$ cat src/rtl/mirfak_muldiv_pkg.sv
// Shared types and constants for the EX-stage mul/div sequencer and its result cache.
package mirfak_muldiv_pkg;

  localparam int XLEN  = 32;
  localparam int TAG_W = 3 + 2 * XLEN;

  localparam int OP_IS_DIV = 2;
  localparam int OP_CMD_HI = 1;
  localparam int OP_CMD_LO = 0;

  localparam logic [2:0] F3_MUL    = 3'b000;
  localparam logic [2:0] F3_MULH   = 3'b001;
  localparam logic [2:0] F3_MULHSU = 3'b010;
  localparam logic [2:0] F3_MULHU  = 3'b011;
  localparam logic [2:0] F3_DIV    = 3'b100;
  localparam logic [2:0] F3_DIVU   = 3'b101;
  localparam logic [2:0] F3_REM    = 3'b110;
  localparam logic [2:0] F3_REMU   = 3'b111;

  typedef enum logic [2:0] {
    ST_IDLE  = 3'd0,
    ST_MUL   = 3'd1,
    ST_DIV   = 3'd2,
    ST_DONE  = 3'd3,
    ST_DRAIN = 3'd4
  } state_e;

  function automatic logic [TAG_W-1:0] make_tag(input logic [2:0]      op,
                                                input logic [XLEN-1:0] a,
                                                input logic [XLEN-1:0] b);
    return {op, a, b};
  endfunction

endpackage

$ cat src/rtl/mirfak_muldiv_if.sv
// Bus between the mul/div sequencer and the shared iterative multiplier/divider.
interface mirfak_muldiv_if;
  import mirfak_muldiv_pkg::*;

  logic            mult_enable_o;
  logic            div_enable_o;
  logic [1:0]      unit_cmd_o;
  logic [XLEN-1:0] unit_op1_o;
  logic [XLEN-1:0] unit_op2_o;
  logic            mult_ack_i;
  logic [XLEN-1:0] mult_result_i;
  logic            div_ack_i;
  logic [XLEN-1:0] div_result_i;

  modport master (
    output mult_enable_o, div_enable_o, unit_cmd_o, unit_op1_o, unit_op2_o,
    input  mult_ack_i, mult_result_i, div_ack_i, div_result_i
  );

  modport slave (
    input  mult_enable_o, div_enable_o, unit_cmd_o, unit_op1_o, unit_op2_o,
    output mult_ack_i, mult_result_i, div_ack_i, div_result_i
  );

endinterface

$ cat src/rtl/mirfak_muldiv_cache.sv
// Single-entry exact-repeat cache keyed on {op, a, b}; compiles to a constant miss when disabled.
module mirfak_muldiv_cache
  import mirfak_muldiv_pkg::*;
#(
  parameter bit CACHE_EN = 1'b1
) (
  input  logic             clk_i,
  input  logic             rst_ni,
  input  logic [TAG_W-1:0] lookup_tag_i,
  output logic             hit_o,
  output logic [XLEN-1:0]  data_o,
  input  logic             update_i,
  input  logic [TAG_W-1:0] update_tag_i,
  input  logic [XLEN-1:0]  update_data_i,
  input  logic             invalidate_i
);

  generate
    if (CACHE_EN) begin : g_entry
      logic             valid_q;
      logic [TAG_W-1:0] tag_q;
      logic [XLEN-1:0]  data_q;

      // Invalidate wins so a flushed sequence can never leave a stale entry behind.
      always_ff @(posedge clk_i or negedge rst_ni) begin
        if (!rst_ni) begin
          valid_q <= 1'b0;
          tag_q   <= '0;
          data_q  <= '0;
        end else if (invalidate_i) begin
          valid_q <= 1'b0;
        end else if (update_i) begin
          valid_q <= 1'b1;
          tag_q   <= update_tag_i;
          data_q  <= update_data_i;
        end
      end

      assign hit_o  = valid_q && (tag_q == lookup_tag_i);
      assign data_o = data_q;
    end else begin : g_none
      logic unused_cache;
      assign unused_cache = ^{clk_i, rst_ni, lookup_tag_i, update_i,
                              update_tag_i, update_data_i, invalidate_i};
      assign hit_o  = 1'b0;
      assign data_o = '0;
    end
  endgenerate

endmodule

$ cat src/rtl/mirfak_muldiv_ctrl.sv
// Sequences the shared multiplier/divider for the EX stage: latch, enable until ack, hold result until consumed.
module mirfak_muldiv_ctrl
  import mirfak_muldiv_pkg::*;
#(
  parameter bit CACHE_EN = 1'b1
) (
  input  logic              clk_i,
  input  logic              rst_ni,
  input  logic              req_valid_i,
  input  logic [2:0]        op_i,
  input  logic [XLEN-1:0]   operand_a_i,
  input  logic [XLEN-1:0]   operand_b_i,
  input  logic              kill_i,
  input  logic              consume_i,
  output logic              busy_o,
  output logic              done_o,
  output logic [XLEN-1:0]   result_o,
  mirfak_muldiv_if.master   unit_bus
);

  state_e          state_q, state_d;
  logic [2:0]      op_q;
  logic [XLEN-1:0] a_q, b_q;
  logic [XLEN-1:0] result_q;

  logic            capture;
  logic            load_unit;
  logic            load_hit;
  logic            cache_upd;
  logic            cache_inv;
  logic            cache_hit;
  logic [XLEN-1:0] cache_data;
  logic [XLEN-1:0] unit_result;
  logic            mult_en;
  logic            div_en;
  logic            unit_ack;

  // DRAIN keeps whichever unit the flushed op started so it can finish cleanly.
  assign mult_en     = (state_q == ST_MUL) || ((state_q == ST_DRAIN) && !op_q[OP_IS_DIV]);
  assign div_en      = (state_q == ST_DIV) || ((state_q == ST_DRAIN) &&  op_q[OP_IS_DIV]);
  assign unit_ack    = (mult_en && unit_bus.mult_ack_i) || (div_en && unit_bus.div_ack_i);
  assign unit_result = op_q[OP_IS_DIV] ? unit_bus.div_result_i : unit_bus.mult_result_i;

  always_comb begin
    state_d   = state_q;
    capture   = 1'b0;
    load_unit = 1'b0;
    load_hit  = 1'b0;
    cache_upd = 1'b0;
    cache_inv = 1'b0;
    case (state_q)
      ST_IDLE: begin
        if (req_valid_i && !kill_i) begin
          capture = 1'b1;
          if (cache_hit) begin
            load_hit = 1'b1;
            state_d  = ST_DONE;
          end else begin
            state_d  = op_i[OP_IS_DIV] ? ST_DIV : ST_MUL;
          end
        end
      end
      ST_MUL, ST_DIV: begin
        if (unit_ack && !kill_i) begin
          load_unit = 1'b1;
          cache_upd = 1'b1;
          state_d   = ST_DONE;
        end else if (kill_i && unit_ack) begin
          state_d   = ST_IDLE;
        end else if (kill_i) begin
          cache_inv = 1'b1;
          state_d   = ST_DRAIN;
        end
      end
      ST_DONE: begin
        if (consume_i || kill_i) begin
          cache_inv = kill_i;
          state_d   = ST_IDLE;
        end
      end
      ST_DRAIN: begin
        if (unit_ack) begin
          state_d = ST_IDLE;
        end
      end
      default: state_d = ST_IDLE;
    endcase
  end

  always_ff @(posedge clk_i or negedge rst_ni) begin
    if (!rst_ni) begin
      state_q <= ST_IDLE;
    end else begin
      state_q <= state_d;
    end
  end

  always_ff @(posedge clk_i or negedge rst_ni) begin
    if (!rst_ni) begin
      op_q <= '0;
      a_q  <= '0;
      b_q  <= '0;
    end else if (capture) begin
      op_q <= op_i;
      a_q  <= operand_a_i;
      b_q  <= operand_b_i;
    end
  end

  always_ff @(posedge clk_i or negedge rst_ni) begin
    if (!rst_ni) begin
      result_q <= '0;
    end else if (load_hit) begin
      result_q <= cache_data;
    end else if (load_unit) begin
      result_q <= unit_result;
    end
  end

  mirfak_muldiv_cache #(
    .CACHE_EN (CACHE_EN)
  ) u_cache (
    .clk_i         (clk_i),
    .rst_ni        (rst_ni),
    .lookup_tag_i  (make_tag(op_i, operand_a_i, operand_b_i)),
    .hit_o         (cache_hit),
    .data_o        (cache_data),
    .update_i      (cache_upd),
    .update_tag_i  (make_tag(op_q, a_q, b_q)),
    .update_data_i (unit_result),
    .invalidate_i  (cache_inv)
  );

  assign busy_o   = req_valid_i && (state_q != ST_DONE);
  assign done_o   = (state_q == ST_DONE);
  assign result_o = result_q;

  assign unit_bus.mult_enable_o = mult_en;
  assign unit_bus.div_enable_o  = div_en;
  assign unit_bus.unit_cmd_o    = op_q[OP_CMD_HI:OP_CMD_LO];
  assign unit_bus.unit_op1_o    = a_q;
  assign unit_bus.unit_op2_o    = b_q;

endmodule
$ cat src/flat_wrapper.sv
// flat-port wrapper written by rule: the top's interface ports become plain ports
module mirfak_muldiv_ctrl_flat import mirfak_muldiv_pkg::*;
#(
  parameter bit CACHE_EN = 1'b1
)
  (clk_i, rst_ni, req_valid_i, op_i, operand_a_i, operand_b_i, kill_i, consume_i, busy_o, done_o, result_o, unit_bus_mult_enable_o, unit_bus_div_enable_o, unit_bus_unit_cmd_o, unit_bus_unit_op1_o, unit_bus_unit_op2_o, unit_bus_mult_ack_i, unit_bus_mult_result_i, unit_bus_div_ack_i, unit_bus_div_result_i);
  mirfak_muldiv_if unit_bus_i ();
  input  logic clk_i;
  input  logic rst_ni;
  input  logic req_valid_i;
  input  logic [2:0] op_i;
  input  logic [XLEN-1:0] operand_a_i;
  input  logic [XLEN-1:0] operand_b_i;
  input  logic kill_i;
  input  logic consume_i;
  output logic busy_o;
  output logic done_o;
  output logic [XLEN-1:0] result_o;
  output wire logic [$bits(unit_bus_i.mult_enable_o)-1:0] unit_bus_mult_enable_o;
  output wire logic [$bits(unit_bus_i.div_enable_o)-1:0] unit_bus_div_enable_o;
  output wire logic [$bits(unit_bus_i.unit_cmd_o)-1:0] unit_bus_unit_cmd_o;
  output wire logic [$bits(unit_bus_i.unit_op1_o)-1:0] unit_bus_unit_op1_o;
  output wire logic [$bits(unit_bus_i.unit_op2_o)-1:0] unit_bus_unit_op2_o;
  input wire logic [$bits(unit_bus_i.mult_ack_i)-1:0] unit_bus_mult_ack_i;
  input wire logic [$bits(unit_bus_i.mult_result_i)-1:0] unit_bus_mult_result_i;
  input wire logic [$bits(unit_bus_i.div_ack_i)-1:0] unit_bus_div_ack_i;
  input wire logic [$bits(unit_bus_i.div_result_i)-1:0] unit_bus_div_result_i;
  assign unit_bus_mult_enable_o = unit_bus_i.mult_enable_o;
  assign unit_bus_div_enable_o = unit_bus_i.div_enable_o;
  assign unit_bus_unit_cmd_o = unit_bus_i.unit_cmd_o;
  assign unit_bus_unit_op1_o = unit_bus_i.unit_op1_o;
  assign unit_bus_unit_op2_o = unit_bus_i.unit_op2_o;
  assign unit_bus_i.mult_ack_i = unit_bus_mult_ack_i;
  assign unit_bus_i.mult_result_i = unit_bus_mult_result_i;
  assign unit_bus_i.div_ack_i = unit_bus_div_ack_i;
  assign unit_bus_i.div_result_i = unit_bus_div_result_i;
  mirfak_muldiv_ctrl #(.CACHE_EN(CACHE_EN)) u_core (.clk_i(clk_i), .rst_ni(rst_ni), .req_valid_i(req_valid_i), .op_i(op_i), .operand_a_i(operand_a_i), .operand_b_i(operand_b_i), .kill_i(kill_i), .consume_i(consume_i), .busy_o(busy_o), .done_o(done_o), .result_o(result_o), .unit_bus(unit_bus_i));
endmodule
$ cat config.mk
export PLATFORM = asap7
export DESIGN_NAME = mirfak_muldiv_ctrl_flat
export DESIGN_NICKNAME = d
export VERILOG_FILES = /design/src/rtl/mirfak_muldiv_pkg.sv /design/src/rtl/mirfak_muldiv_if.sv /design/src/rtl/mirfak_muldiv_cache.sv /design/src/rtl/mirfak_muldiv_ctrl.sv /design/src/flat_wrapper.sv
export SDC_FILE = /design/constraint.sdc
export NUM_CORES = 1
export LEC_CHECK = 0
export ABC_AREA = 0
export BUFFER_PORTS_ARGS = -buffer_cell BUFx2_ASAP7_75t_R
export CORE_MARGIN = 1.5
export CORE_UTILIZATION = 40
export CORNER = TC
export DETAILED_ROUTE_END_ITERATION = 7
export GPL_TIMING_DRIVEN = 0
export PLACE_DENSITY = 0.6
export SLEW_MARGIN = 20
export SYNTH_ARGS = -nofsm -noshare
export SYNTH_HDL_FRONTEND = slang
export SYNTH_SLANG_ARGS = --single-unit
$ cat constraint.sdc
# times in ps, capacitances in fF
create_clock -name clk_i -period 430 [get_ports clk_i]
set_input_delay 86 -clock clk_i [delete_from_list [all_inputs] [get_ports clk_i]]
set_output_delay 86 -clock clk_i [all_outputs]
set_load 5 [all_outputs]
$ cat asap7_excerpts/config.mk
# From asap7/config.mk (excerpt)
# The design's config.mk overrides what is set with ?=.
export DONT_USE_CELLS          = *x1p*_ASAP7* *xp*_ASAP7*
export DONT_USE_CELLS          += SDF* ICG*
export IO_PLACER_H             ?= M4
export IO_PLACER_V             ?= M5
export MIN_ROUTING_LAYER       ?= M2
export MIN_CLK_ROUTING_LAYER   ?= M4
export MAX_ROUTING_LAYER       ?= M7
$ cat asap7_excerpts/tech.lef
# From asap7/lef/asap7_tech_1x_201209.lef (excerpt)
LAYER M1
  TYPE ROUTING ;
  DIRECTION VERTICAL ;
  PITCH 0.036 ;
  WIDTH 0.018 ;
END M1
LAYER M2
  TYPE ROUTING ;
  DIRECTION HORIZONTAL ;
  WIDTH 0.018 ;
  PITCH 0.045 0.036 ;
END M2
LAYER M3
  TYPE ROUTING ;
  DIRECTION VERTICAL ;
  PITCH 0.036 ;
  WIDTH 0.018 ;
END M3
LAYER M4
  TYPE ROUTING ;
  DIRECTION HORIZONTAL ;
  PITCH 0.048 ;
  WIDTH 0.024 ;
END M4
LAYER M5
  TYPE ROUTING ;
  DIRECTION VERTICAL ;
  PITCH 0.048 ;
  WIDTH 0.024 ;
END M5
LAYER M6
  TYPE ROUTING ;
  DIRECTION HORIZONTAL ;
  PITCH 0.064 ;
  WIDTH 0.032 ;
END M6
LAYER M7
  TYPE ROUTING ;
  DIRECTION VERTICAL ;
  PITCH 0.064 ;
  WIDTH 0.032 ;
  TYPE ROUTING ;
  DIRECTION VERTICAL ;
END M7
# From asap7/lef/asap7sc7p5t_28_R_1x_220121a.lef (excerpt)
SITE asap7sc7p5t
  CLASS CORE ;
  SIZE 0.054 BY 0.270 ;
END asap7sc7p5t
$ cat asap7_excerpts/setRC.tcl
# From asap7/setRC.tcl (excerpt)
# Resistance in kohm and capacitance in fF, per um of wire. Final timing uses extracted values instead.
set_layer_rc -layer M2 -resistance 4.62311E-02 -capacitance 1.84542E-01
set_layer_rc -layer M3 -resistance 3.63251E-02 -capacitance 1.53955E-01
set_layer_rc -layer M4 -resistance 2.03083E-02 -capacitance 1.89434E-01
set_layer_rc -layer M5 -resistance 1.93005E-02 -capacitance 1.71593E-01
set_layer_rc -layer M6 -resistance 1.18619E-02 -capacitance 1.76146E-01
set_layer_rc -layer M7 -resistance 1.25311E-02 -capacitance 1.47030E-01
set_wire_rc -signal -resistance 3.23151E-02 -capacitance 1.73323E-01
set_wire_rc -clock -resistance 5.13971E-02 -capacitance 1.44549E-01
$ cat asap7_excerpts/cells.lib
/* Parts of the Liberty data used for synthesis and timing (excerpt, values as in the source).
   Cells: for some kinds of gate, the type with the most total area after synthesis of the first
   run. Some cells of the worst setup path after synthesis of the first run are included. Delay
   tables are given for some arcs of that path, cut to the rows and columns near its slews and
   loads. Where several tables fit an arc's edges, the slowest sets its delay; tables that set no
   delay on this path are left out. The other tables are samples, cut to their first index points.
   Units and nominal conditions, the same in each file, are given once. Other cells, attributes and
   tables are omitted. */
/* asap7/lib/NLDM/asap7sc7p5t_AO_RVT_TT_nldm_211120.lib.gz */
library (asap7sc7p5t_AO_RVT_TT_nldm_211120) {
  delay_model : table_lookup;
  capacitive_load_unit (1,ff);
  leakage_power_unit : "1pW";
  time_unit : "1ps";
  voltage_unit : "1V";
  nom_temperature : 25;
  nom_voltage : 0.7;
  operating_conditions (PVT_0P7V_25C) {
    process : 1;
    temperature : 25;
    voltage : 0.7;
  }
  lu_table_template (delay_template_7x7_x1) {
    variable_1 : input_net_transition;
    variable_2 : total_output_net_capacitance;
  }
  cell (AO21x1_ASAP7_75t_R) {
    area : 0.08748;
    leakage_power () {
      value : 121.333;
    }
    pin (Y) {
      direction : output;
      function : "(A1 * A2) + (B)";
      max_capacitance : 46.08;
    }
    pin (A1) {
      direction : input;
      capacitance : 0.556025;
    }
    pin (A2) {
      direction : input;
      capacitance : 0.57002;
    }
    pin (B) {
      direction : input;
      capacitance : 0.570737;
    }
  }
  cell (AOI221x1_ASAP7_75t_R) {
    area : 0.20412;
    pin (Y) {
      direction : output;
      function : "(!A1 * !B1 * !C) + (!A1 * !B2 * !C) + (!A2 * !B1 * !C) + (!A2 * !B2 * !C)";
      max_capacitance : 46.08;
      timing () {
        related_pin : "B1";
        timing_sense : negative_unate;
        timing_type : combinational;
        when : "(A1 * !A2 * B2 * !C)";
        cell_rise (delay_template_7x7_x1) {
          index_1 ("10, 20");
          index_2 ("0.72, 1.44");
          values ( \
            "14.4422, 18.7248", \
            "16.8971, 21.2242" \
          );
        }
      }
    }
    pin (A1) {
      direction : input;
      capacitance : 0.882277;
    }
    pin (A2) {
      direction : input;
      capacitance : 0.835462;
    }
    pin (B1) {
      direction : input;
      capacitance : 0.88196;
    }
    pin (B2) {
      direction : input;
      capacitance : 0.841105;
    }
    pin (C) {
      direction : input;
      capacitance : 0.869254;
    }
  }
}
/* asap7/lib/NLDM/asap7sc7p5t_OA_RVT_TT_nldm_211120.lib.gz */
library (asap7sc7p5t_OA_RVT_TT_nldm_211120) {
  cell (OA21x2_ASAP7_75t_R) {
    area : 0.10206;
    leakage_power () {
      value : 177.822;
    }
    pin (Y) {
      direction : output;
      function : "(A1 * B) + (A2 * B)";
      max_capacitance : 92.16;
    }
    pin (A1) {
      direction : input;
      capacitance : 0.554684;
    }
    pin (A2) {
      direction : input;
      capacitance : 0.584891;
    }
    pin (B) {
      direction : input;
      capacitance : 0.572654;
    }
  }
}
/* asap7/lib/NLDM/asap7sc7p5t_SEQ_RVT_TT_nldm_220123.lib */
library (asap7sc7p5t_SEQ_RVT_TT_nldm_220123) {
  power_lut_template (passive_power_template_7x1) {
    variable_1 : input_transition_time;
  }
  cell (DFFASRHQNx1_ASAP7_75t_R) {
    area : 0.37908;
    leakage_power () {
      value : 288.555;
    }
    pin (QN) {
      direction : output;
      function : "IQN";
      max_capacitance : 46.08;
    }
    pin (CLK) {
      direction : input;
      capacitance : 0.462899;
      internal_power () {
        when : "(!D * !RESETN * !SETN * !QN)";
        rise_power (passive_power_template_7x1) {
          index_1 ("5, 10, 20");
          values ( \
            "0.267014, 0.264108, 0.259228" \
          );
        }
      }
    }
    pin (D) {
      direction : input;
      capacitance : 0.561679;
    }
    pin (RESETN) {
      direction : input;
      capacitance : 0.73979;
    }
    pin (SETN) {
      direction : input;
      capacitance : 1.07945;
    }
    ff (IQN,IQNN) {
      clear : "!SETN";
      clocked_on : "CLK";
      next_state : "!D";
      preset : "!RESETN";
    }
  }
}
/* asap7/lib/NLDM/asap7sc7p5t_SIMPLE_RVT_TT_nldm_211120.lib.gz */
library (asap7sc7p5t_SIMPLE_RVT_TT_nldm_211120) {
  lu_table_template (delay_template_7x7_x1) {
    variable_1 : input_net_transition;
    variable_2 : total_output_net_capacitance;
  }
  cell (NAND2x1_ASAP7_75t_R) {
    area : 0.08748;
    leakage_power () {
      value : 91.2355;
    }
    pin (Y) {
      direction : output;
      function : "(!A) + (!B)";
      max_capacitance : 46.08;
    }
    pin (A) {
      direction : input;
      capacitance : 0.990183;
    }
    pin (B) {
      direction : input;
      capacitance : 0.990331;
    }
  }
  cell (NOR2x1_ASAP7_75t_R) {
    area : 0.08748;
    leakage_power () {
      value : 82.0628;
    }
    pin (Y) {
      direction : output;
      function : "(!A * !B)";
      max_capacitance : 46.08;
    }
    pin (A) {
      direction : input;
      capacitance : 1.00136;
    }
    pin (B) {
      direction : input;
      capacitance : 1.01718;
    }
  }
  cell (OR4x1_ASAP7_75t_R) {
    area : 0.10206;
    pin (Y) {
      direction : output;
      function : "(A) + (B) + (C) + (D)";
      max_capacitance : 46.08;
      timing () {
        related_pin : "D";
        timing_sense : positive_unate;
        timing_type : combinational;
        cell_fall (delay_template_7x7_x1) {
          index_1 ("5, 10, 20");
          index_2 ("0.72, 1.44, 2.88");
          values ( \
            "36.674, 40.7448, 47.3437", \
            "37.6846, 41.7428, 48.3407", \
            "39.549, 43.6281, 50.2253" \
          );
        }
      }
    }
    pin (A) {
      direction : input;
      capacitance : 0.596175;
    }
    pin (B) {
      direction : input;
      capacitance : 0.551855;
    }
    pin (C) {
      direction : input;
      capacitance : 0.547777;
    }
    pin (D) {
      direction : input;
      capacitance : 0.567232;
    }
  }
  cell (OR5x1_ASAP7_75t_R) {
    area : 0.11664;
    pin (Y) {
      direction : output;
      function : "(A) + (B) + (C) + (D) + (E)";
      max_capacitance : 46.08;
      timing () {
        related_pin : "C";
        timing_sense : positive_unate;
        timing_type : combinational;
        cell_fall (delay_template_7x7_x1) {
          index_1 ("10, 20");
          index_2 ("0.72, 1.44");
          values ( \
            "44.1317, 48.6544", \
            "46.1618, 50.6988" \
          );
        }
      }
    }
    pin (A) {
      direction : input;
      capacitance : 0.516661;
    }
    pin (B) {
      direction : input;
      capacitance : 0.469667;
    }
    pin (C) {
      direction : input;
      capacitance : 0.468006;
    }
    pin (D) {
      direction : input;
      capacitance : 0.468636;
    }
    pin (E) {
      direction : input;
      capacitance : 0.505944;
    }
  }
  cell (XNOR2x2_ASAP7_75t_R) {
    area : 0.16038;
    pin (Y) {
      direction : output;
      function : "(A * B) + (!A * !B)";
      max_capacitance : 92.16;
      timing () {
        related_pin : "B";
        timing_sense : negative_unate;
        timing_type : combinational;
        when : "!A";
        cell_fall (delay_template_7x7_x1) {
          index_1 ("5, 10, 20");
          index_2 ("1.44, 2.88");
          values ( \
            "34.1295, 37.7838", \
            "35.6131, 39.2336", \
            "38.2382, 41.883" \
          );
        }
      }
    }
    pin (A) {
      direction : input;
      capacitance : 0.972655;
    }
    pin (B) {
      direction : input;
      capacitance : 0.940348;
    }
  }
}
# Word level (Yosys, flattened, before mapping)
# Index checks and enable logic that the tools add are counted.
[word_totals]
regBits = 202
latch_bits = 0
ramBits = 0
romBits = 0
inputBits = 138
output_inout_bits = 102
elab_cells = 66
n_memories = 0
[op_classes]
n_addsub = 0
multipliers = 0
div_mod_pow = 0
n_lt_le_gt_ge = 0
eq_ne = 10
shift = 0
muxes = 26
bitwise = 1
n_reduce_logical = 21
[ops]
columns = ["op", "n"]
rows = [
  ["$mux 32", 3],
  ["$eq 67x67->1", 1],
  ["$mux 3", 7],
  ["$mux 1", 13],
  ["$pmux 3 s4", 1],
  ["$logic_and 1x1->1", 9],
  ["$eq 3x2->1 const B", 2],
  ["$ne 2x1->1 const B", 3],
  ["$logic_or 1x1->1", 4],
  ["$ne 4x2->1 const B", 1],
  ["$reduce_and 4->1", 1],
  ["$reduce_bool 2->1", 2],
  ["$eq 3x1->1 const B", 1],
  ["$eq 3x3->1 const B", 1],
  ["$logic_not 3->1", 1],
  ["$ne 3x2->1 const B", 1],
  ["$logic_not 1->1", 2],
  ["$mux 2", 1],
  ["$pmux 1 s2", 1],
  ["$reduce_and 2->1", 1],
  ["$reduce_or 2->1", 1],
  ["$not 1->1", 1],
]

# Depth between registers and ports, before layout
# Gate-level depths: netlist of the first run.
[logic_depth]
word_depth = 11
mapped_depth = 11
ltp_nobuf = 7

# By module
# A second synthesis of the first run with hierarchy kept.
[hier_totals]
cells_unflattened = 1048
area_unflattened_um2 = 149.285
[modules_own_cells]
columns = ["module", "instances", "cells_each", "area_per_inst_um2", "seq_area_each_um2"]
rows = [
  ["mirfak_muldiv_ctrl", 1, 581, 77.332, 38.666],
  ["mirfak_muldiv_cache", 1, 467, 71.952, 37.908],
]

# Worst setup path after synthesis of the first run
# OpenSTA, ideal clock, no wires.
[synth_path]
path_type = "in2reg"
start = "in operand_b_i[2]"
end = "reg u_core.state_q[0]"
setup_ps = 27.7
arrival_ps = 318.6
required_time_ps = 402.3
slack_ps = 83.7
path_stages = 7
n_path_buf = 0
cell_sequence = "XNOR2x2 OR4x1 OR5x1 OR4x1 OR4x1 OR3x1 AOI221x1"
[synth_via]
elab_chain_cells = 5
[synth_rtl]
columns = ["element", "line", "text"]
rows = [
  ["start: declaration", "flat_wrapper.sv:13", "input logic [XLEN-1:0] operand_b_i;"],
  ["$eq 67x67->1", "mirfak_muldiv_cache.sv:39", "assign hit_o = valid_q && (tag_q == lookup_tag_i);"],
  ["$logic_and 1x1->1", "mirfak_muldiv_cache.sv:39", ""],
  ["$mux 3", "mirfak_muldiv_ctrl.sv:55", "if (cache_hit) begin"],
  ["$mux 3", "mirfak_muldiv_ctrl.sv:53", "if (req_valid_i && !kill_i) begin"],
  ["$pmux 3 s4", "mirfak_muldiv_ctrl.sv:51", "case (state_q)"],
  ["end signal: assignment", "mirfak_muldiv_ctrl.sv:94", "state_q <= state_d;"],
  ["end: declaration", "mirfak_muldiv_ctrl.sv:21", "state_e state_q, state_d;"],
]
# Every way passes these cells. The select of a mux whose other input is x is not followed.
# A chain may end at the register's enable or synchronous reset.

# Final worst setup path of the first run
[layout_path]
start = "reg u_core.op_q[2]"
end = "out unit_bus_div_enable_o"
[layout_via]
elab_chain_cells = 2
[layout_rtl]
columns = ["element", "line", "text"]
rows = [
  ["start: declaration", "mirfak_muldiv_ctrl.sv:22", "logic [2:0] op_q;"],
  ["start signal: assignment", "mirfak_muldiv_ctrl.sv:104", "op_q <= op_i;"],
  ["$logic_and 1x1->1", "mirfak_muldiv_ctrl.sv:40", "assign div_en = (state_q == ST_DIV) || ((state_q == ST_DRAIN) && op_q[OP_IS_DIV]);"],
  ["$logic_or 1x1->1", "mirfak_muldiv_ctrl.sv:40", ""],
  ["end: declaration", "flat_wrapper.sv:20", "output wire logic [$bits(unit_bus_i.div_enable_o)-1:0] unit_bus_div_enable_o;"],
]
# Every way passes these cells.

# Use of the excerpt's cells after synthesis of the first run
[synth_cells_by_type]
columns = ["cell", "n", "area_um2"]
rows = [
  ["DFFASRHQNx1", 202, 76.574],
  ["AO21x1", 129, 11.285],
  ["OA21x2", 98, 10.002],
  ["NOR2x1", 92, 8.048],
  ["NAND2x1", 78, 6.823],
  ["XNOR2x2", 10, 1.604],
  ["OR4x1", 15, 1.531],
  ["OR5x1", 8, 0.933],
  ["AOI221x1", 2, 0.408],
  ["types not in the excerpt (34)", 434, 37.952],
  ["total", 1068, 155.160],
]

# Worst setup path after synthesis of the first run, arc by arc
# OpenSTA, ideal clock, no wires.
[synth_launch]
path_type = "in2reg"
input_arrival_ps = 86.0
[synth_path_arcs]
columns = ["cell", "arc", "edge_in_out", "input_slew_ps", "fanout", "load_cap_fF", "cell_delay_ps", "out_arrival_ps"]
rows = [
  ["XNOR2x2", "B -> Y", "rise -> fall", 0.0, 2, 1.13, 31.9, 117.9],
  ["OR4x1", "D -> Y", "fall -> fall", 11.2, 1, 0.47, 36.5, 154.3],
  ["OR5x1", "C -> Y", "fall -> fall", 12.3, 1, 0.59, 43.8, 198.1],
  ["OR4x1", "A -> Y", "fall -> fall", 15.2, 1, 0.57, 32.9, 231.0],
  ["OR4x1", "D -> Y", "fall -> fall", 13.0, 1, 0.55, 37.3, 268.3],
  ["OR3x1", "C -> Y", "fall -> fall", 12.9, 2, 1.76, 34.6, 302.9],
  ["AOI221x1", "B1 -> Y", "fall -> rise", 18.9, 1, 0.56, 15.7, 318.6],
]
[synth_capture]
arrival_ps = 318.6
required_time_ps = 402.3
slack_ps = 83.7

==> impl_metrics.py, run 1 <==
metrics = {
    "logic_synthesis": {
        "postSynthAreaPerCell_um2": 0.145,
        "synth_top_area_share": 0.494,
        "post_synth_num_cell_types": 43,
        "register_area_share_after_synthesis": 0.494,
        "cells_after_synthesis": 1068,
        "synthFlopType": "DFFASRHQNx1",
        "ys.warnings.count": 1,
        "synth.most_common_cell": "DFFASRHQNx1",
        "ys_async_sr_fraction": 1.00,
        "synth_seq_cells": 202,
        "synthesis.area_um2": 155,
        "top_cells_by_area_synth": "DFFASRHQNx1, AO21x1, OA21x2",
        "synth_top_cell_by_area": "DFFASRHQNx1",
        "yosys-top-cells-count": "DFFASRHQNx1, INVx1, AO21x1",
    },
    "clock_network": {
        "cts-resized-gates": 0,
        "tritoncts": "done",
        "maximum_root_to_sink_buffer_count": 3,
        "clock_pin_slew_reported_for_the_worst_setup_and_hold_paths_after_clock_tree_synthesis_ps": 15,
        "cts_htree_levels": 1,
        "clock-sinks": 202,
        "tritoncts.num_buffers": 26,
        "clock-root-buffer": "BUFx4",
        "worstSkewPairLatency_ps": 98,
    },
    "placement": {
        "numPortBuffers": 239,
        "post-place-cells": 1655,
        "place.gp.congestion": 0.581,
        "dp_hpwl_um": 3410,
    },
    "drt": {
        "route.detailed.vias_per_inst": 6.87,
        "dr_wl_m3_um": 2060,
        "vias": 11700,
        "drt_pre_antenna_iters": 4,
        "m4_length_um": 525,
        "drtIter0Drc": 260,
        "postRouteWirelength_um": 4390,
        "antenna_left": 0,
        "routed_wire_length_per_instance_um": 2.58,
        "wl_on_m2_um": 1620,
        "maxUsedRoutingLayer": "M5",
        "post-route-drc-count": 0,
    },
    "setup_path": {
        "critical_path_capture_point_type": "primary output",
        "critical_path.reg2reg.startpoint": "u_core.op_q[2]",
        "critical_path.max_stage_delay_ps": 89,
        "worstSetupStartpoint": "u_core.op_q[2]",
        "kind_of_critical_path": "reg2out",
        "critical_path_required_ps": 344,
        "worst-endpoint-arrival_ps": 314,
        "timing.critical_path.slowest_stage_cell": "DFFASRHQNx1",
        "crit_path_start_kind": "flip-flop",
        "crit_chain": "INVx2, AO32x1, BUFx3, BUFx2",
        "highest_net_fanout_along_the_worst_path": 9,
    },
    "layout": {
        "drive_above_1_share": 0.377,
        "final-instance-count-excl-fill": 1700,
        "layout-area-overhead-vs-synth_pct": 24.9,
        "num-nets-final": 1678,
        "insertedDiodeCount": 0,
    },
    "timing": {
        "rsz0062_at_grt": "no",
        "finalCriticalPeriod_ps": 400,
        "holdWs_ps": 4.62,
        "max_freq_ghz": 2.50,
        "slew_headroom": 0.551,
        "timing.clock.skew_ps": 7.20,
        "worst-slew-pin-transition_ps": 144,
        "setup-violations-final": 0,
        "timing.final.hold_violations": 0,
        "period_share": 0.930,
        "report.final.slew_viol_count": 0,
    },
    "grt": {
        "grt_start_max_net_pins": 78,
        "grt_pass1_vias": 10600,
        "grt_pass1_wl_um": 6380,
        "global_route.usage.total": 0.0997,
        "globalRouteOverflowTotal": 0,
    },
    "worst_hold_path": {
        "min-delay-path-class": "in2async",
    },
    "die": {
        "rows": 72,
        "die_w_um": 22.7,
        "boundaryPins": 240,
        "fp.coreArea_um2": 382,
        "start_util": 0.406,
        "design.die.area_um2": 515,
        "die_h_um": 22.7,
    },
    "power": {
        "power_per_cell_area_nw_per_um2": 16600,
        "p_leak_uw": 0.133,
        "irDropWorstVdd_v": 0.00333,
        "overall_power_uw": 3220,
    },
    "flow_run": {
        "cap_violations": 0,
    },
    "outcome": {
        "run_status": "completed",
    },
}
-- per-stage QoR --
| stage | setup WS [ps] | area (µm²) | setup TNS (ps) | utilization |
|---|---|---|---|---|
| 6_report | 30.3 | 194 | 0 | 0.507 |
| 3_5_place_dp | 27.8 | 187 | 0 | 0.489 |
| 5_1_grt | 17.4 | 194 | 0 | 0.507 |
| 3_3_place_gp | -42.5 | 186 | -5331 | 0.486 |
| 2_1_floorplan | 83.7 | 164 | 0 | - |
| 4_1_cts | 26.8 | 194 | 0 | 0.507 |
-- power by group --
part / total, µW / internal [µW] / switching, µW / leakage (µW)
logic: 1570 / 731 / 839 / 0.0876
clock network: 490 / 291 / 199 / 0.00892
registers: 1160 / 957 / 207 / 0.0363
-- cell usage in the layout, fill, tap and decap left out, drive strengths merged --
master | netlist | final
AOI22 | 4 | 4
AO21 | 146 | 146
AND3 | 9 | 9
AOI221 | 2 | 2
OR5 | 8 | 8
OA22 | 5 | 5
AO32 | 3 | 3
INV | 147 | 147
XOR2 | 27 | 27
OR2 | 32 | 32
OA21 | 98 | 98
TIEHI | 1 | 202
AO221 | 5 | 5
OR4 | 15 | 15
AOI21 | 3 | 3
OA211 | 6 | 6
AOI211 | 4 | 4
OR3 | 5 | 5
NAND3 | 1 | 1
NOR3 | 2 | 2
AO22 | 35 | 35
NAND2 | 79 | 79
XNOR2 | 11 | 11
AND5 | 4 | 4
BUF | 57 | 344
OAI22 | 6 | 6
DFFASRHQN | 202 | 202
NOR2 | 93 | 93
AND2 | 45 | 45
AND4 | 12 | 12
OAI21 | 1 | 1
-- worst paths after layout --
kind | cells after the start | slack, ps | to
setup / recovery | 4 | 30 | unit_bus_div_enable_o
hold / removal | 2 | 5 | u_core.u_cache.data_o[14]
setup reg to reg | 10 | 43 | u_core.u_cache.g_entry.tag_q[40]
hold reg to reg | 1 | 57 | u_core.u_cache.data_o[25]
max in group asynchronous | 3 | 288 | u_core.u_cache.g_entry.tag_q[46]
min in group clk_i | 2 | 10 | u_core.unit_bus.unit_op2_o[8]
-- area by class of cell --
type | count | area [µm²]
Tie cell | 202 | 8.84
Multi-Input combinational cell | 661 | 67.2
Tap cell | 144 | 4.20
Clock buffer | 44 | 6.72
Inverter | 147 | 6.44
Sequential cell | 202 | 76.6
Timing Repair Buffer | 243 | 18.9
Fill cell | 2100 | 188
Buffer | 57 | 4.87
-- timing repair --
item / CTS / global route
hold buffers: 0 / 1
setup endpoints to repair: 0 / 0
setup buffers: 0 / 0
endpoints found under the hold margin: 0 / 1
-- flip-flops by register name (all words and copies together) (netlist names) --
register / count
u_core.u_cache.data_o: 32
u_core.u_cache.g_entry.tag_q: 67
u_core.state_q: 3
u_core.unit_bus.unit_op1_o: 32
u_core.op_q: 3
u_core.u_cache.g_entry.valid_q: 1
u_core.unit_bus.unit_op2_o: 32
u_core.result_o: 32
-- layer usage --
metal | up-vias | track usage
M1 | 4254 | -
M2 | 6555 | 0.229
M3 | 720 | 0.199
M4 | 146 | 0.0381
M5 | 0 | 0.0231
M6 | 0 | 0
M7 | - | 0
-- cell families (layout without fill, tap and decap cells) --
family                    after synthesis  count (layout)  share of synthesized area
AOI/OAI and AO/OA                     318             318                      0.214
and+or+nand+nor                       305             305                      0.180
buffers and inverters                 204             491                     0.0729
DFF                                   202             202                      0.494
xor gates and xnor gates               38              38                     0.0396
other                                   1             202                   0.000282
-- worst max-delay path, delay by kind of cell, from the launching register on --
| family | cells | cell delay [ps] |
|---|---|---|
| AOI/OAI and AO/OA | 1 | 35 |
| DFF | 1 | 89 |
| buffers and inverters | 3 | 90 |
Note: power is estimated with default switching activity, not from simulation.
==> inputs of run 2 (changes only) <==
--- a/config.mk
+++ b/config.mk
@@ -12,8 +12,10 @@
 export CORNER = TC
 export DETAILED_ROUTE_END_ITERATION = 7
 export GPL_TIMING_DRIVEN = 0
-export PLACE_DENSITY = 0.6
+export PLACE_DENSITY = 0.61
 export SLEW_MARGIN = 20
 export SYNTH_ARGS = -nofsm -noshare
 export SYNTH_HDL_FRONTEND = slang
+export SYNTH_HIERARCHICAL = 1
+export SYNTH_MINIMUM_KEEP_SIZE = 0
 export SYNTH_SLANG_ARGS = --single-unit
==> impl_metrics.py, run 2 <==
metrics = {
    "outcome": {
        "run_status": "completed",
    },
    "grt": {
        "grt_busiest_layer": "M2",
        "grt_start_max_net_pins": 79,
        "grt_util_m4": 0.0310,
        "global_route.usage.total": 0.0997,
        "grt_pass1_wl_um": 6290,
        "grt_pass1_vias": 10600,
        "use_m3": 0.185,
        "globalRouteOverflowTotal": 0,
        "m2_usage": 0.242,
    },
    "logic_synthesis": {
        "yosys-top-cells-count": "AO21x1, DFFASRHQNx1, NOR2x1",
        "synth_top_cell_by_area": "DFFASRHQNx1",
        "synthFlopType": "DFFASRHQNx1",
        "register_area_share_after_synthesis": 0.513,
        "synth.most_common_cell": "AO21x1",
        "synthesis.area_um2": 149,
        "synth_seq_cells": 202,
        "ys.warnings.count": 34,
        "postSynthAreaPerCell_um2": 0.142,
        "top_cells_by_area_synth": "DFFASRHQNx1, AO21x1, NOR2x1",
        "ys_async_sr_fraction": 1.00,
        "synth_top_area_share": 0.513,
        "post_synth_num_cell_types": 34,
        "cells_after_synthesis": 1048,
    },
    "layout": {
        "mostFrequentLayoutCell": "BUFx2",
        "max_ffs_per_register": 67,
        "insertedDiodeCount": 0,
        "fill_cells": 2060,
        "mostFrequentLayoutCells": "BUFx2, AO21x1, DFFASRHQNx1, TIEHIx1, NOR2x1",
        "layout-area-overhead-vs-synth_pct": 25.9,
        "fin_util": 0.508,
        "largest_register": "u_core/u_cache/g_entry.tag_q",
        "num-nets-final": 1659,
        "drive_above_1_share": 0.298,
    },
    "die": {
        "design.die.area_um2": 498,
        "boundaryPins": 240,
        "start_util": 0.404,
        "rows": 71,
        "die_w_um": 22.3,
        "fp.coreArea_um2": 370,
        "die_h_um": 22.3,
    },
    "clock_network": {
        "tritoncts": "done",
        "maximum_root_to_sink_buffer_count": 3,
        "tritoncts.num_buffers": 26,
        "clock-sinks": 202,
        "clock_pin_slew_reported_for_the_worst_setup_and_hold_paths_after_clock_tree_synthesis_ps": 15,
        "clock-root-buffer": "BUFx4",
        "cts_htree_levels": 1,
        "worstSkewPairLatency_ps": 102,
    },
    "drt": {
        "drtIter0Drc": 282,
        "route.detailed.vias_per_inst": 6.95,
        "drt_pre_antenna_iters": 3,
        "dr_wl_m3_um": 1880,
        "m4_length_um": 488,
        "routed_wire_length_per_instance_um": 2.53,
        "post-route-drc-count": 0,
        "antenna_left": 0,
        "wl_on_m2_um": 1650,
        "postRouteWirelength_um": 4250,
        "vias": 11700,
    },
    "timing": {
        "timing.final.ws_setup_ps": 12.5,
        "report.final.slew_viol_count": 0,
        "max_freq_ghz": 2.40,
        "period_share": 0.971,
        "worst-slew-pin-transition_ps": 161,
        "timing.final.hold_violations": 0,
        "setup-violations-final": 0,
        "slew_headroom": 0.497,
        "finalCriticalPeriod_ps": 418,
        "holdWs_ps": 7.00,
        "rsz0062_at_grt": "no",
        "timing.clock.skew_ps": 11.7,
    },
    "setup_path": {
        "crit_chain": "AO22x1, OR5x1, OR5x1, OR4x1, NOR3x2, BUFx2, BUFx2, AO32x1",
        "crit_path_start_kind": "flip-flop",
        "critical_path_capture_point_type": "flip-flop",
        "critical_path.max_stage_delay_ps": 71,
        "timing.critical_path.slowest_stage_cell": "DFFASRHQNx1",
        "critical_path_required_ps": 505,
        "highest_net_fanout_along_the_worst_path": 10,
        "cp_top_family": "simple AND/OR/NAND/NOR gates",
        "kind_of_critical_path": "reg2reg",
        "worst_path_buf_inv": 2,
        "worst-endpoint-arrival_ps": 493,
    },
    "power": {
        "p_leak_uw": 0.122,
        "power_per_cell_area_nw_per_um2": 17100,
        "irDropWorstVdd_v": 0.00467,
    },
    "placement": {
        "dp_hpwl_um": 3240,
        "numPortBuffers": 239,
        "place.gp.congestion": 0.589,
        "post-place-ws_ps": -17.8,
    },
    "flow_run": {
        "cap_violations": 0,
    },
    "worst_hold_path": {
        "min-delay-path-class": "in2reg",
    },
}
==> run 2: cell families (layout without fill, tap and decap cells) <==
group,after synthesis,count (layout),share of synthesized area
AOI/OAI and AO/OA,317,317,0.205
and+or+nand+nor,288,288,0.174
buffers and inverters,212,501,0.0774
DFF,202,202,0.513
xor gates and xnor gates,27,27,0.0298
other,2,202,0.000586
==> run 2: metal layers <==
| metal | vias to the layer above | part of all wire |
|---|---|---|
| M7 | - | 0 |
| M6 | 0 | 0 |
| M5 | 0 | 0.056 |
| M4 | 198 | 0.11 |
| M3 | 833 | 0.44 |
| M2 | 6499 | 0.39 |
| M1 | 4136 | - |
==> run 2: final cells by class <==
cell class | count | area, µm² | share of cell area
Timing Repair Buffer | 245 | 18.7 | 0.0996
Multi-Input combinational cell | 632 | 61.1 | 0.325
Tap cell | 142 | 4.14 | 0.0220
Clock buffer | 44 | 6.91 | 0.0368
Sequential cell | 202 | 76.6 | 0.408
Buffer | 67 | 5.26 | 0.0280
Inverter | 145 | 6.36 | 0.0338
Tie cell | 202 | 8.84 | 0.0470
==> run 2: path summary, 6_finish.rpt <==
check,start,endpoint,slack (ps),cells past startpoint
setup / recovery,u_core/u_cache/g_entry.tag_q[37],u_core/result_o[25],12,8
hold / removal,operand_a_i[23],u_core/unit_bus.unit_op1_o[23],7,2
setup reg to reg,u_core/u_cache/g_entry.tag_q[37],u_core/result_o[25],12,8
hold reg to reg,u_core/result_o[7],u_core/result_o[7],58,1
max in group asynchronous,rst_ni,u_core/result_o[2],295,4
min in group asynchronous,rst_ni,u_core/u_cache/g_entry.tag_q[17],17,3
==> run 2: what timing repair did <==
item / CTS / global route
setup endpoints to repair: 30 / 17
gates resized for setup: 1 / 4
setup buffers: 2 / 0
hold buffers: 1 / 1
endpoints found under the hold margin: 17 / 3
==> run 2: through the flow <==
stage | cells | power (µW) | TNS (ps) | area [µm²]
floorplan | 1248 | 2340 | 0 | 158
global placement | 1629 | 2700 | -4873 | 180
detailed placement | 1631 | 2700 | -297 | 181
CTS | 1678 | 3210 | 0 | 188
global route | 1679 | 3320 | 0 | 188
finish | 1679 | 3200 | 0 | 188
==> run 2: power by group <==
part,switching [µW],internal [µW]
Combinational,844,695
Sequential,221,939
Clock,202,303
==> inputs of run 3 (changes only) <==
==> constraint.sdc (replaced) <==
# times in ps, capacitances in fF
create_clock -name clk_i -period 490 [get_ports clk_i]
set_input_delay 98 -clock clk_i [delete_from_list [all_inputs] [get_ports clk_i]]
set_output_delay 98 -clock clk_i [all_outputs]
set_load 5 [all_outputs]
==> impl_metrics.py, run 3 (synthesis results as in run 2) <==
metrics = {
    "clock_network": {
        "tritoncts.num_buffers": 26,
        "clock-root-buffer": "BUFx4",
        "postCtsSetupBuffers": 0,
        "clock_pin_slew_reported_for_the_worst_setup_and_hold_paths_after_clock_tree_synthesis_ps": 15,
        "maximum_root_to_sink_buffer_count": 3,
        "cts_htree_levels": 1,
        "worstSkewPairLatency_ps": 102,
        "tritoncts": "done",
        "clock-sinks": 202,
    },
    "drt": {
        "drt_pre_antenna_iters": 4,
        "routed_wire_length_per_instance_um": 2.54,
        "post-route-drc-count": 0,
        "wl_on_m2_um": 1650,
        "vias": 11700,
        "route.detailed.vias_per_inst": 6.99,
        "m4_length_um": 482,
        "drtIter0Drc": 259,
        "antenna_left": 0,
        "dr_wl_m3_um": 1880,
        "postRouteWirelength_um": 4250,
    },
    "layout": {
        "multiInputGateArea_um2": 61.1,
        "largest_register": "u_core/u_cache/g_entry.tag_q",
        "fill_cells": 2060,
        "max_ffs_per_register": 67,
        "mostFrequentLayoutCells": "BUFx2, AO21x1, DFFASRHQNx1, TIEHIx1, NOR2x1",
        "mostFrequentLayoutCell": "BUFx2",
        "insertedDiodeCount": 0,
        "layout-area-overhead-vs-synth_pct": 25.6,
        "sequential_cell_area_um2": 76.6,
        "drive_above_1_share": 0.296,
        "num-nets-final": 1656,
    },
    "power": {
        "internal_power_uw": 1700,
        "power_per_cell_area_nw_per_um2": 15000,
        "share_seq_of_total_power": 0.364,
        "switching_power_uw": 1110,
        "p_leak_uw": 0.121,
        "power.share.clock": 0.158,
        "irDropWorstVdd_v": 0.00409,
        "sw_share": 0.396,
        "power.combinational.fraction": 0.479,
    },
    "timing": {
        "period_share": 0.903,
        "max_freq_ghz": 2.26,
        "report.final.slew_viol_count": 0,
        "slew_headroom": 0.465,
        "fin_setup_tns_ps": 0,
        "timing.clock.skew_ps": 11.2,
        "worst-slew-pin-transition_ps": 171,
        "rsz0062_at_grt": "no",
        "timing.final.hold_violations": 0,
        "holdWs_ps": 13.0,
        "finalCriticalPeriod_ps": 442,
        "setup-violations-final": 0,
    },
    "setup_path": {
        "worst-endpoint-arrival_ps": 521,
        "setup.worst_path.end": "u_core/u_cache/g_entry.tag_q[55]",
        "r2r-end": "u_core/u_cache/g_entry.tag_q[55]",
        "kind_of_critical_path": "reg2reg",
        "critical_path_required_ps": 568,
        "crit_path_start_kind": "flip-flop",
        "critical_path.reg2reg.startpoint": "u_core/state_q[0]",
        "r2r.worst_path.cells": 10,
        "critical_path_capture_point_type": "flip-flop",
        "worstSetupStartpoint": "u_core/state_q[0]",
        "highest_net_fanout_along_the_worst_path": 10,
        "reg2reg_setup_slack_ps": 48,
    },
    "worst_hold_path": {
        "min-delay-path-class": "in2async",
    },
    "die": {
        "design.die.area_um2": 498,
        "die_h_um": 22.3,
        "start_util": 0.404,
        "boundaryPins": 240,
        "die_w_um": 22.3,
        "rows": 71,
        "fp.coreArea_um2": 370,
    },
    "placement": {
        "place.gp.congestion": 0.589,
        "numPortBuffers": 239,
        "dp_hpwl_um": 3240,
    },
    "grt": {
        "grt_pass1_wl_um": 6280,
        "grt_pass1_vias": 10500,
        "grt_start_max_net_pins": 79,
        "globalRouteOverflowTotal": 0,
        "global_route.usage.total": 0.0996,
    },
    "outcome": {
        "run_status": "completed",
    },
    "flow_run": {
        "cap_violations": 0,
    },
}
==> run 3: metrics by stage <==
stage	total power, µW	area, µm²	setup slack (ps)	util	cells
detailed placement	2370	181	30.2	0.489	1631
floorplan	2050	158	104	-	1248
global placement	2370	180	12.3	0.486	1629
global route	2910	188	30.0	0.508	1676
CTS	2820	188	43.9	0.508	1676
finish	2810	188	47.6	0.508	1676
==> run 3: what timing repair did <==
action / 4_1_cts / 5_1_grt
resized for setup: 0 / 0
hold buffers: 1 / 0
hold endpoints to repair: 3 / 0
==> run 3: final cells by class <==
| type | count | share of cell area |
|---|---|---|
| Buffer | 67 | 0.0278 |
| Clock buffer | 44 | 0.0368 |
| Inverter | 145 | 0.0338 |
| Multi-Input combinational cell | 632 | 0.326 |
| Sequential cell | 202 | 0.408 |
| Tap cell | 142 | 0.0221 |
| Tie cell | 202 | 0.0471 |
| Timing Repair Buffer | 242 | 0.0985 |
==> run 3: critical path, cell delays in order (launching register included) <==
cell and delay (ps):
DFFASRHQNx1 84, INVx1 32, OR3x1 34, AO21x1 22, BUFx3 24, INVx1 33
AND2x2 30, BUFx2 31, BUFx2 50, BUFx2 48, AO21x1 27
==> run 3: routing by layer <==
metal,vias up,GRT usage,part of all wire
M4,207,0.0310,0.11
M3,886,0.185,0.44
M6,0,0,0
M7,-,0,0
M1,4130,-,-
M2,6491,0.241,0.39
M5,0,0.0341,0.056
==> run 3: worst min-delay path by stage <==
stage / endpoint / from
after global routing: u_core/u_cache/g_entry.tag_q[17] / rst_ni
after CTS: u_core/u_cache/g_entry.tag_q[17] / rst_ni
after detailed placement: u_core/result_o[7] / u_core/result_o[7]
after global placement: u_core/result_o[7] / u_core/result_o[7]
final: u_core/u_cache/g_entry.tag_q[17] / rst_ni
after floorplan: u_core/result_o[3] / u_core/result_o[3]
==> run 3: power by group through the flow <==
stage | Sequential [µW] | Clock, µW | Combinational, µW
floorplan | 1010 | 0 | 1040
global placement | 1030 | 0 | 1340
finish | 1020 | 443 | 1340
CTS | 1020 | 445 | 1350
detailed placement | 1030 | 0 | 1340
global route | 1030 | 465 | 1410
